### config.mk
export PLATFORM = ihp-sg13g2
export DESIGN_NAME = aftab_store_sequencer_flat
export DESIGN_NICKNAME = d
export VERILOG_FILES = /design/src/rtl/aftab_store_sequencer_if.sv /design/src/rtl/aftab_store_sequencer.sv /design/src/flat_wrapper.sv
export SDC_FILE = /design/constraint.sdc
export NUM_CORES = 1
export LEC_CHECK = 0
export ABC_AREA = 1
export BUFFER_PORTS_ARGS = -buffer_cell sg13g2_buf_2
export CAP_MARGIN = 20
export CORE_MARGIN = 22
export CORE_UTILIZATION = 56
export CTS_CLUSTER_SIZE = 4
export DETAILED_ROUTE_END_ITERATION = 16
export HOLD_SLACK_MARGIN = 0.1
export MAX_ROUTING_LAYER = Metal4
export PLACE_DENSITY = 0.89
export SLEW_MARGIN = 5
export SYNTH_ARGS = -nofsm -noshare
export SYNTH_HDL_FRONTEND = slang
export SYNTH_SLANG_ARGS = --single-unit
### constraint.sdc
create_clock -name clk -period 2.1 [get_ports clk]
set_input_delay 0.42 -clock clk [delete_from_list [all_inputs] [get_ports clk]]
set_output_delay 0.42 -clock clk [all_outputs]
set_load 0.1 [all_outputs]
### src/rtl/aftab_store_sequencer_if.sv
`default_nettype none
// ============================================================================
// aftab_store_sequencer_if : store request / byte-write bus bundle
// Revision: 1.0
// ============================================================================
interface aftab_store_sequencer_if #(
  parameter int ADDR_W = 32
);
  logic              startWr;
  logic [31:0]       dataIn;
  logic [ADDR_W-1:0] addrIn;
  logic [1:0]        nBytes;
  logic              memReady;
  logic [ADDR_W-1:0] addrOut;
  logic [7:0]        dataOut;
  logic              writeMem;
  logic [1:0]        laneSel;
  logic              laneEn;
  logic              busy;
  logic              completeWr;
  logic              misaligned;

  modport slave (
    input  startWr, dataIn, addrIn, nBytes, memReady,
    output addrOut, dataOut, writeMem, laneSel, laneEn, busy, completeWr, misaligned
  );

  modport master (
    output startWr, dataIn, addrIn, nBytes, memReady,
    input  addrOut, dataOut, writeMem, laneSel, laneEn, busy, completeWr, misaligned
  );
endinterface
`default_nettype wire

### src/rtl/aftab_store_sequencer.sv
`default_nettype none
// ============================================================================
// aftab_store_sequencer : splits a byte/half/word store into byte writes
// Revision: 1.0
// ============================================================================
module aftab_store_sequencer #(
  parameter int ADDR_W = 32
) (
  input  wire logic                clk,
  input  wire logic                rst,
  aftab_store_sequencer_if.slave   bus
);

  typedef enum logic [0:0] {
    S_IDLE  = 1'b0,
    S_WRITE = 1'b1
  } state_t;

  state_t            r_state;
  logic [31:0]       r_data;
  logic [ADDR_W-1:0] r_base;
  logic [1:0]        r_last;
  logic [ADDR_W-1:0] r_addr_out;
  logic [7:0]        r_data_out;
  logic              r_write;
  logic [1:0]        r_lane;
  logic              r_busy;
  logic              r_complete;
  logic              r_misaligned;

  logic              w_reject;
  logic [1:0]        w_last_lane;
  logic [1:0]        w_next_lane;
  logic [ADDR_W-1:0] w_next_addr;
  logic [7:0]        w_next_byte;

  // Halfwords need even addresses, words need 4-byte alignment; code 10 is never legal.
  assign w_reject = (bus.nBytes == 2'b10) ||
                    ((bus.nBytes == 2'b01) && bus.addrIn[0]) ||
                    ((bus.nBytes == 2'b11) && (bus.addrIn[1:0] != 2'b00));

  always_comb begin
    w_last_lane = 2'd0;
    case (bus.nBytes)
      2'b01:   w_last_lane = 2'd1;
      2'b11:   w_last_lane = 2'd3;
      default: w_last_lane = 2'd0;
    endcase
  end

  assign w_next_lane = r_lane + 2'd1;
  assign w_next_addr = r_base + ADDR_W'(w_next_lane);
  assign w_next_byte = r_data[{w_next_lane, 3'b000} +: 8];

  always_ff @(posedge clk) begin
    if (rst) begin
      r_state      <= S_IDLE;
      r_data       <= 32'd0;
      r_base       <= '0;
      r_last       <= 2'd0;
      r_addr_out   <= '0;
      r_data_out   <= 8'd0;
      r_write      <= 1'b0;
      r_lane       <= 2'd0;
      r_busy       <= 1'b0;
      r_complete   <= 1'b0;
      r_misaligned <= 1'b0;
    end else begin
      r_complete   <= 1'b0;
      r_misaligned <= 1'b0;
      case (r_state)
        S_IDLE: begin
          if (bus.startWr) begin
            if (w_reject) begin
              r_misaligned <= 1'b1;
            end else begin
              r_state    <= S_WRITE;
              r_data     <= bus.dataIn;
              r_base     <= bus.addrIn;
              r_last     <= w_last_lane;
              r_addr_out <= bus.addrIn;
              r_data_out <= bus.dataIn[7:0];
              r_write    <= 1'b1;
              r_lane     <= 2'd0;
              r_busy     <= 1'b1;
            end
          end
        end
        S_WRITE: begin
          // Without memReady every output simply holds.
          if (bus.memReady) begin
            if (r_lane == r_last) begin
              r_state    <= S_IDLE;
              r_addr_out <= '0;
              r_data_out <= 8'd0;
              r_write    <= 1'b0;
              r_lane     <= 2'd0;
              r_busy     <= 1'b0;
              r_complete <= 1'b1;
            end else begin
              r_lane     <= w_next_lane;
              r_addr_out <= w_next_addr;
              r_data_out <= w_next_byte;
            end
          end
        end
        default: r_state <= S_IDLE;
      endcase
    end
  end

  assign bus.addrOut    = r_addr_out;
  assign bus.dataOut    = r_data_out;
  assign bus.writeMem   = r_write;
  assign bus.laneEn     = r_write;
  assign bus.laneSel    = r_lane;
  assign bus.busy       = r_busy;
  assign bus.completeWr = r_complete;
  assign bus.misaligned = r_misaligned;

endmodule
`default_nettype wire

### src/flat_wrapper.sv
// flat-port wrapper written by rule: the top's interface ports become plain ports
module aftab_store_sequencer_flat 
#(
  parameter int ADDR_W = 32
)
  (clk, rst, bus_startWr, bus_dataIn, bus_addrIn, bus_nBytes, bus_memReady, bus_addrOut, bus_dataOut, bus_writeMem, bus_laneSel, bus_laneEn, bus_busy, bus_completeWr, bus_misaligned);
  aftab_store_sequencer_if #(.ADDR_W(ADDR_W)) bus_i ();
  input  wire logic clk;
  input  wire logic rst;
  input wire logic [$bits(bus_i.startWr)-1:0] bus_startWr;
  input wire logic [$bits(bus_i.dataIn)-1:0] bus_dataIn;
  input wire logic [$bits(bus_i.addrIn)-1:0] bus_addrIn;
  input wire logic [$bits(bus_i.nBytes)-1:0] bus_nBytes;
  input wire logic [$bits(bus_i.memReady)-1:0] bus_memReady;
  output wire logic [$bits(bus_i.addrOut)-1:0] bus_addrOut;
  output wire logic [$bits(bus_i.dataOut)-1:0] bus_dataOut;
  output wire logic [$bits(bus_i.writeMem)-1:0] bus_writeMem;
  output wire logic [$bits(bus_i.laneSel)-1:0] bus_laneSel;
  output wire logic [$bits(bus_i.laneEn)-1:0] bus_laneEn;
  output wire logic [$bits(bus_i.busy)-1:0] bus_busy;
  output wire logic [$bits(bus_i.completeWr)-1:0] bus_completeWr;
  output wire logic [$bits(bus_i.misaligned)-1:0] bus_misaligned;
  assign bus_i.startWr = bus_startWr;
  assign bus_i.dataIn = bus_dataIn;
  assign bus_i.addrIn = bus_addrIn;
  assign bus_i.nBytes = bus_nBytes;
  assign bus_i.memReady = bus_memReady;
  assign bus_addrOut = bus_i.addrOut;
  assign bus_dataOut = bus_i.dataOut;
  assign bus_writeMem = bus_i.writeMem;
  assign bus_laneSel = bus_i.laneSel;
  assign bus_laneEn = bus_i.laneEn;
  assign bus_busy = bus_i.busy;
  assign bus_completeWr = bus_i.completeWr;
  assign bus_misaligned = bus_i.misaligned;
  aftab_store_sequencer #(.ADDR_W(ADDR_W)) u_core (.clk(clk), .rst(rst), .bus(bus_i));
endmodule
==> results.md, run 1 <==
- Total GRT Usage: 13.07%
- CTS clock-pin slew for the worst setup and hold paths: 0.04 ns
- Vias in the first global route: 5,357
- Detailed Route Iter0 Violations: 316
- H-tree depth reported by CTS: 4
- Slowest cell on crit path: nand4_1
- Min-delay worst type: primary input to register
- Initial antenna violation count: 0
- Pre-CTS setup slack: 0.07701 ns
- Share of cells above drive strength 1: 16.53%
- Cell Rows: 35
- # Max-Cap Violations: 0
- First-pass GRT wire length: 34,500 um
- Worst hold slack: 0.2387 ns
- Fmax: 456.8 MHz
- Most common cell in the netlist: a21oi_1
- Leak pwr: 0.3775 uW
- Final hold vios: 0
- Placed cell count: 922
- Die width: 179.5 um
- Max-slew headroom: 84.72%
- CTS tree: done
- Status: complete, but fails checks
- DIE AREA: 32,230 um2
- Fin cells: 968
- Compound-cell area share of the yosys netlist: 26.94%
- Pin count of the biggest net entering global routing: 17
- I/O Buffers: 116
- Minimum clock period: 2.189 ns
- Area contributors post-synth: dfrbpq_1, a21oi_1, o21ai_1, inv_1, buf_1
- Gr ovfl total: 0
- Placed cell area: 12,220 um2
- Starting density of the core: 57.45%
- Cell variety after synth: 25
- Critical path type: register to register
- # diodes: 0
- Setup Viol. Count Final: 4
- Max-slew violations: 0
- Actual slew at the worst max-slew pin: 0.3831 ns
- Max VDD drop: 7.676 mV
- Detailed Route WL: 22,740 um
- RSZ-0062 raised after global routing: yes
- Commonest cells post-synth: a21oi_1, o21ai_1, dfrbpq_1
- XOR/XNOR share of the synthesized area: 0.5644%
- Setup tns final: -0.1440 ns
- P_int: 3915 uW
- Pwr/cell area: 391.0 nW/um2
- Sequential power share: 62.6%
- YS warnings: 1
- Final ANT Viol Nets: 0
- Top cell by count, worst path: nor3_2
- Core area: 17,910 um2
- Fin worst setup slack: -0.08918 ns
- Synthesized area: 10,290 um2
- CP top delay family: simple AND/OR/NAND/NOR gates
- Simple logic cell fraction of the synthesized area: 9.824%
- WL/cell: 23.49 um
- DR vias/cell: 5.684
- Area growth syn-to-layout: 25.19%
- Router iterations before antenna repair: 5
- Crit share post-route: 104.2%
- Synth Flop Type: dfrbpq_1
- Failing checks: max-fanout violations, negative setup slack
- TAP cells: 0
- Die Height: 179.5 um
- Worst EP required: 2.32 ns
- Dpl hpwl: 17,450 um
- Sequential share of the synthesized area: 53.34%
- Crit path max fanout: 4
- DR DRC count: 0
- Sw Ratio: 22.24%
- Clock skew: 0.005490 ns
- CP arrival: 2.41 ns
- Crit start category: register
- Area leader, netlist: dfrbpq_1
- Root Buffer: buf_4
- Worst-Skew Late Latency: 0.34 ns
- Post-synth top area share: 53.34%
- Synth Area per Inst: 15.29 um2
- Pins over their fanout limit: 1
- Io pins: 117
- Sw power: 1120 uW
- Ordered list of cells on the worst path: xnor2_1 -> nand2_2 -> a21oi_2 -> nor3_2 -> nand4_1 -> nor3_2 -> buf_1 -> nand4_1 -> nor3_2 -> nand3_1 -> buf_4 -> nor3_2 -> nand3_1 -> nand2_1 -> nand2_1 -> a21oi_1
- Total number of vias: 5,502
- Clk pwr share: 23.4%
- Design area: 12,880 um2
- CTS Hold Buffers Added: 0
- Max Buffers Root-to-Sink: 2
- Post-synthesis cell count: 673
- Comb pwr share: 14.0%
- Setup crit end kind: register
- Routability congestion estimate: 0.6604
- Fillers: 880
- CTS buffer count: 17
- Nets: 1,026
- Yosys reg bits: 112
- Clock Sinks: 112
- Worst path bufs/invs: 2
- Worst path max stage delay: 0.21 ns
- Largest family of logic cells by synthesized area: compound AO/OA/AOI/OAI gates
- Mux share of post-synthesis cell area: 0%
[state kept, by name (all words and copies together) (netlist names), 2 cells and up]
register,cells
u_core.bus.addrOut,32
u_core.r_data,32
u_core.r_base,32
u_core.r_last,2
u_core.bus.laneSel,2
u_core.bus.dataOut,8
[cell type report]
type,instances,area (um2),area share [%]
clock buffer,31,493.5,3.832
inverter,90,495.3,3.846
multi-input combinational,419,3859,29.97
sequential,112,5490,42.63
tie,112,812.9,6.312
timing repair buffer,204,1727,13.41
[worst paths after layout]
path	startpoint	to	slack, ns	cells past startpoint
min reg2reg	u_core.r_data[7]$_SDFFE_PP0P_	u_core.r_data[7]$_SDFFE_PP0P_	0.29	2
max reg2reg	u_core.bus.laneSel[1]$_SDFFE_PP0P_	u_core.bus.addrOut[30]$_SDFFE_PP0P_	-0.09	16
max	u_core.bus.laneSel[1]$_SDFFE_PP0P_	u_core.bus.addrOut[30]$_SDFFE_PP0P_	-0.09	16
min	bus_dataIn[22]	u_core.r_data[22]$_SDFFE_PP0P_	0.24	3
[cells by family after synthesis]
kind of cell              count (synthesis)
buffers and inverters                   141
other                                     1
AOI/OAI and AO/OA                       299
xor gates and xnor gates                  4
DFF                                     112
and+or+nand+nor                         116
[power groups by stage]
stage               clock, uW  sequential [uW]  combinational (uW)
floorplan                   0             3420                 246
global placement            0             3180                 678
detailed placement          0             3190                 691
CTS                      1190             3150                 695
global route             1270             3160                 757
finish                   1180             3150                 703
[layer usage]
layer	wire (um)	up-vias	GRT usage, %
Metal1	-	2856	-
Metal2	11860	2485	23.75
Metal3	10070	161	14.80
Metal4	811	0	0.1433
Metal5	0	-	-
[worst register-to-register path, delay by kind of cell (launching register included)]
kind / cells / stage delay (ns)
and+or+nand+nor: 11 / 1.35
buffers and inverters: 2 / 0.23
DFF: 1 / 0.19
xor gates and xnor gates: 1 / 0.15
AOI/OAI and AO/OA: 2 / 0.15
[layout by cell type (no fill, tap or decap), types with 3 or more instances in the layout]
master / n
tiehi: 112
nor3_1: 3
nand2_1: 43
buf_4: 3
nor2_1: 17
xnor2_1: 4
a21oi_2: 4
nor3_2: 6
nand3_1: 28
inv_1: 87
nand2b_1: 3
dfrbpq_1: 110
inv_2: 3
a22oi_1: 24
o21ai_1: 117
buf_8: 17
a21oi_1: 153
buf_1: 96
nand4_1: 4
buf_2: 119
nand3b_1: 3
nor2_2: 5
[what timing repair did]
| item | CTS | global route |
|---|---|---|
| setup endpoints to repair | 0 | 13 |
| resized for setup | 0 | 8 |
| setup buffers | 0 | 15 |
[through the flow]
stage                     total power [uW]  utilization [%]
after floorplan                       3666                -
after global placement                3860            68.26
after detailed placement              3878            68.26
after CTS                             5044            71.01
after global routing                  5196            71.91
final                                 5035            71.91
(Power assumes the default switching activity.)
==> inputs of run 2 (changes only) <==
- BUFFER_PORTS_ARGS: -buffer_cell sg13g2_buf_2 -> unset
- CORE_UTILIZATION: 56 -> 62
- DONT_BUFFER_PORTS: unset -> 1
==> run 2 against run 1 <==
Compared with the run above:
- the run still ends with max-fanout violations, negative setup slack unresolved
- final area fell by 7.6%
- first-iteration DRC count rose by 43%
- non-clock buffer count fell by 109
- fmax rose by 3.9%
- worst hold slack got worse by 0.10 ns
- critical endpoint is now u_core.bus.addrOut[29]$_SDFFE_PP0P_
- register-to-register slack improved by 0.08 ns
- combinational power fell by 50%
- wire length rose by 1.2%
- die area fell by 7.4%
- largest cell class unchanged
- final cell count fell by 11%
==> results.md, run 2 (same netlist as run 1, synthesis figures left out) <==
- Nets: 917
- Starting density of the core: 64.11%
- DIE AREA: 29,870 um2
- Total number of vias: 5,477
- Core area: 16,050 um2
- Fmax: 474.5 MHz
- Worst EP required: 2.31 ns
- Die Height: 172.8 um
- Setup crit end kind: register
- CP arrival: 2.31 ns
- Sw power: 1082 uW
- Gr ovfl total: 0
- Most common cell after layout, fill and taps aside: a21oi_1
- I/O Buffers: 0
- Clock Sinks: 112
- Total GRT Usage: 14.13%
- CTS tree: done
- Area growth syn-to-layout: 15.61%
- CTS buffer count: 17
- Die width: 172.8 um
- Cell Rows: 33
- H-tree depth reported by CTS: 4
- Critical path type: register to register
- P_int: 3846 uW
- Clk pwr share: 23.6%
- Ordered list of cells on the worst path: xnor2_1 -> nor2_2 -> a21oi_2 -> nor3_2 -> nand4_1 -> nor3_2 -> nand3_1 -> nor3_2 -> nand3_1 -> buf_4 -> nor3_2 -> buf_2 -> nand2b_1 -> nor2_2 -> o21ai_1 -> a21oi_1
- Crit share post-route: 100.4%
- Setup Viol. Count Final: 1
- Status: complete, but fails checks
- Comb pwr share: 7.1%
- Fin cells: 859
- Actual slew at the worst max-slew pin: 0.5492 ns
- First-pass GRT wire length: 35,500 um
- Failing checks: max-fanout violations, negative setup slack
- # diodes: 0
- Worst-Skew Late Latency: 0.34 ns
- Clock skew: 0.004167 ns
- DR vias/cell: 6.376
- Max VDD drop: 6.267 mV
- Crit path max fanout: 4
- Final hold vios: 0
- Initial antenna violation count: 0
- Final ANT Viol Nets: 0
- Pin count of the biggest net entering global routing: 17
- # Max-Cap Violations: 0
- Sequential power share: 69.3%
- Max-slew violations: 0
- Footprint of the multi-input gates: 3870 um2
- Detailed Route WL: 23,010 um
- Minimum clock period: 2.107 ns
- Max Buffers Root-to-Sink: 2
- Register Area: 5490 um2
- Dpl hpwl: 17,920 um
- CTS clock-pin slew for the worst setup and hold paths: 0.04 ns
- Router iterations before antenna repair: 4
- TAP cells: 0
- Sw Ratio: 21.96%
- DR DRC count: 0
- RSZ-0062 raised after global routing: yes
- Pins over their fanout limit: 1
- Pwr/cell area: 414.4 nW/um2
- Most frequent cells in the layout: a21oi_1, o21ai_1, tiehi
- Placed cell count: 807
- Vias in the first global route: 5,079
- Slowest cell on crit path: dfrbpq_2
- R2R setup slack: -0.007 ns
- Leak pwr: 0.3195 uW
- Share of cells above drive strength 1: 5.821%
- Fillers: 712
- Fin worst setup slack: -0.007362 ns
- Max-slew headroom: 78.10%
- WL/cell: 26.79 um
- Routability congestion estimate: 0.6827
- Io pins: 117
- Pre-CTS setup slack: -0.003579 ns
- Top cell by count, worst path: nor3_2
- Worst path max stage delay: 0.20 ns
- CTS Hold Buffers Added: 0
- Root Buffer: buf_4
- Detailed Route Iter0 Violations: 452
- Min-delay worst type: primary input to register
- Crit start category: register
## run 2: final timing paths
kind                                         end  cells after the start                          startpoint
min reg2reg        u_core.r_data[3]$_SDFFE_PP0P_                      2       u_core.r_data[3]$_SDFFE_PP0P_
min           u_core.bus.laneSel[1]$_SDFFE_PP0P_                      1                                 rst
max          u_core.bus.addrOut[29]$_SDFFE_PP0P_                     16  u_core.bus.laneSel[0]$_SDFFE_PP0P_
max reg2reg  u_core.bus.addrOut[29]$_SDFFE_PP0P_                     16  u_core.bus.laneSel[0]$_SDFFE_PP0P_
## run 2: layout make-up
type                    count  area share (%)
inverters                  90           4.150
tie cells                 112           6.834
flip-flops and latches    112           46.16
repair buffers             95           6.163
multi-input cells         419           32.54
clock buffers              31           4.150
## run 2: critical path, delay by kind of cell, from the launching register on
| family | cells | cell delay (ns) |
|---|---|---|
| xor gates and xnor gates | 1 | 0.15 |
| and+or+nand+nor | 10 | 1.20 |
| AOI/OAI and AO/OA | 3 | 0.19 |
| buffers and inverters | 2 | 0.23 |
| DFF | 1 | 0.20 |
## run 2: metrics by stage
stage	power, uW	area (um2)	TNS (ns)	hold WS (ns)	util, %
6_report	4929	11890	-0.007362	0.1353	74.12
5_1_grt	5082	11890	-1.306	0.1142	74.12
4_1_cts	4936	11730	0	0.1251	73.11
3_5_place_dp	3782	11200	-0.003579	0.2789	69.79
3_3_place_gp	3758	11200	0	0.2764	69.79
2_1_floorplan	3666	11100	-0.08133	0.2662	-
## run 2: power groups by stage
stage | logic, uW | registers [uW] | clock network [uW]
after floorplan | 246 | 3420 | 0
after global routing | 396 | 3430 | 1260
final | 350 | 3420 | 1160
after global placement | 315 | 3440 | 0
after detailed placement | 332 | 3450 | 0
after CTS | 336 | 3420 | 1180
## run 2: timing repair
item / in CTS / in global routing
cloned: 0 / 0
endpoints found under the setup margin: 4 / 14
pin swaps: 5 / 14
resized for setup: 0 / 8
setup buffers: 5 / 16
## run 2: layer usage
metal   wire (um)  global-route usage (%)  vias to the layer above  part of all wire, %
Metal1          -                       -                     2636                    -
Metal2      11860                   27.47                     2521                   52
Metal3       9366                   14.46                      320                   41
Metal4       1790                  0.3599                        0                  7.8
Metal5          0                       -                        -                    0
==> inputs of run 3 (changes only) <==
- CORE_UTILIZATION: 62 -> 64
- CTS_BUF_LIST: unset -> sg13g2_buf_4
- PLACE_DENSITY: 0.89 -> 0.91
==> run 3 against run 2 <==
Compared with the run above:
- the run ends with max-fanout violations unresolved
- sequential share of layout area grew 0.43 points
- fmax up 3.2%
- first-iteration DRC count is 8.8% lower
- register-to-register slack improved by 0.07 ns
- core utilization rose by 0.71 points
- final cell count up 1.2%
- largest power group unchanged
- global-route usage is 0.46 points higher
- via count fell by 0.33%
- worst hold slack better by 0.032 ns
==> results.md, run 3 (same netlist as run 1, synthesis figures left out) <==
- CTS clock-pin slew for the worst setup and hold paths: 0.06 ns
- Pin count of the biggest net entering global routing: 17
- Setup crit end kind: register
- Max-slew violations: 0
- Detailed Route WL: 22,990 um
- TAP cells: 0
- Cell Rows: 33
- Gr ovfl total: 0
- # Max-Cap Violations: 0
- HP Start: rst
- Most common cell after layout, fill and taps aside: a21oi_1
- DR vias/cell: 6.282
- Io pins: 117
- Crit path max fanout: 4
- Nets: 926
- Total GRT Usage: 14.59%
- Crit share post-route: 97.20%
- CP top delay family: simple AND/OR/NAND/NOR gates
- Clock skew: 0.006971 ns
- WL/cell: 26.46 um
- Failing checks: max-fanout violations
- Min-delay worst type: primary input to register
- Critical path type: register to register
- Minimum clock period: 2.041 ns
- Setup Viol. Count Final: 0
- Fmax: 489.9 MHz
- Top cell by count, worst path: nor3_2
- Pins over their fanout limit: 1
- H-tree depth reported by CTS: 4
- Routability congestion estimate: 0.6633
- Crit start category: register
- Final ANT Viol Nets: 0
- Worst path max stage delay: 0.20 ns
- Placed cell count: 809
- DR DRC count: 0
- Root Buffer: buf_4
- Share of cells above drive strength 1: 5.293%
- Ordered list of cells on the worst path: xnor2_1 -> nor2_2 -> a21oi_2 -> nor3_2 -> nand4_1 -> nor3_2 -> buf_1 -> nand4_1 -> nor3_2 -> nand3_1 -> buf_4 -> nor2_2 -> inv_2 -> o21ai_1 -> nand3b_1 -> a21oi_2
- First-pass GRT wire length: 35,080 um
- CTS buffer count: 17
- Area growth syn-to-layout: 14.53%
- Finished Core Util: 74.82%
- CTS tree: done
- Worst path bufs/invs: 3
- Most frequent cells in the layout: a21oi_1, o21ai_1, tiehi
- I/O Buffers: 0
- Final hold vios: 0
- # diodes: 0
- RSZ-0062 raised after global routing: yes
- Worst-Skew Late Latency: 0.30 ns
- Core area: 15,750 um2
- Leak pwr: 0.3064 uW
- DIE AREA: 29,170 um2
- Fillers: 685
- Total number of vias: 5,459
- Initial antenna violation count: 0
- Slowest cell on crit path: dfrbpq_2
- Router iterations before antenna repair: 4
- Clock Sinks: 112
- Max-slew headroom: 78.39%
- Status: complete, but fails checks
- Max Buffers Root-to-Sink: 2
- Detailed Route Iter0 Violations: 412
- Design area: 11,780 um2
- Vias in the first global route: 5,247
- Worst EP required: 2.27 ns
- Tot Pwr: 4549 uW
- Actual slew at the worst max-slew pin: 0.5418 ns
- Max VDD drop: 8.417 mV
- Fin cells: 869
- Dpl hpwl: 17,570 um
- Die Height: 170.8 um
- Placed cell area: 11,210 um2
- Pwr/cell area: 386.1 nW/um2
- RR Startpoint: u_core.bus.laneSel[1]$_SDFFE_PP0P_
- Worst setup path start: u_core.bus.laneSel[1]$_SDFFE_PP0P_
- Starting density of the core: 65.33%
- Worst hold slack: 0.1676 ns
- Die width: 170.8 um
- CP arrival: 2.21 ns
run 3: cell count changes in the layout (fill, tap and decap cells not counted):
cell / before / now
a21oi_2: 4 / 5
buf_1: 99 / 98
a21oi_1: 153 / 152
nand2_2: 3 / 2
nand2_1: 41 / 42
buf_2: 7 / 4
buf_8: 17 / 1
inv_1: 88 / 103
buf_4: 3 / 18
run 3: cell type report:
class / count / area [um2] / area share (%)
clock buffers: 17 / 246.8 / 2.094
clock inverters: 15 / 81.65 / 0.6929
inverters: 90 / 493.5 / 4.188
multi-input cells: 419 / 3872 / 32.86
flip-flops and latches: 112 / 5490 / 46.60
tie cells: 112 / 812.9 / 6.899
repair buffers: 104 / 785.6 / 6.668
run 3: routing by layer:
layer / wire (um) / GRT usage (%) / vias to the layer above
Metal1: - / - / 2651
Metal3: 9381 / 14.90 / 322
Metal4: 1741 / 0.4400 / 0
Metal2: 11870 / 28.35 / 2486
Metal5: 0 / - / -
run 3: path summary, 6_finish.rpt:
kind / depth (start not counted) / slack, ns / to
max: 16 / 0.06 / u_core.bus.addrOut[26]$_SDFFE_PP0P_
min: 1 / 0.17 / u_core.bus.busy$_SDFFE_PP0P_
max reg2reg: 16 / 0.06 / u_core.bus.addrOut[26]$_SDFFE_PP0P_
min reg2reg: 2 / 0.30 / u_core.r_data[7]$_SDFFE_PP0P_
run 3: timing repair:
action | CTS | global route
resized for setup | 0 | 10
hold buffers | 0 | 0
endpoints found under the setup margin | 10 | 18
setup buffers | 21 | 9
pin swaps | 10 | 18
run 3: power breakdown:
group	switching [uW]	internal [uW]
Sequential	326	3080
Clock	474	319
Combinational	245	103
Total	1050	3500
run 3: per-stage QoR:
step	worst slack, ns	setup TNS (ns)
2_1_floorplan	-0.04429	-0.08133
3_3_place_gp	0.1576	0
3_5_place_dp	-0.04432	-0.1958
4_1_cts	0.02635	0
5_1_grt	-0.1098	-0.7364
6_report	0.05879	0
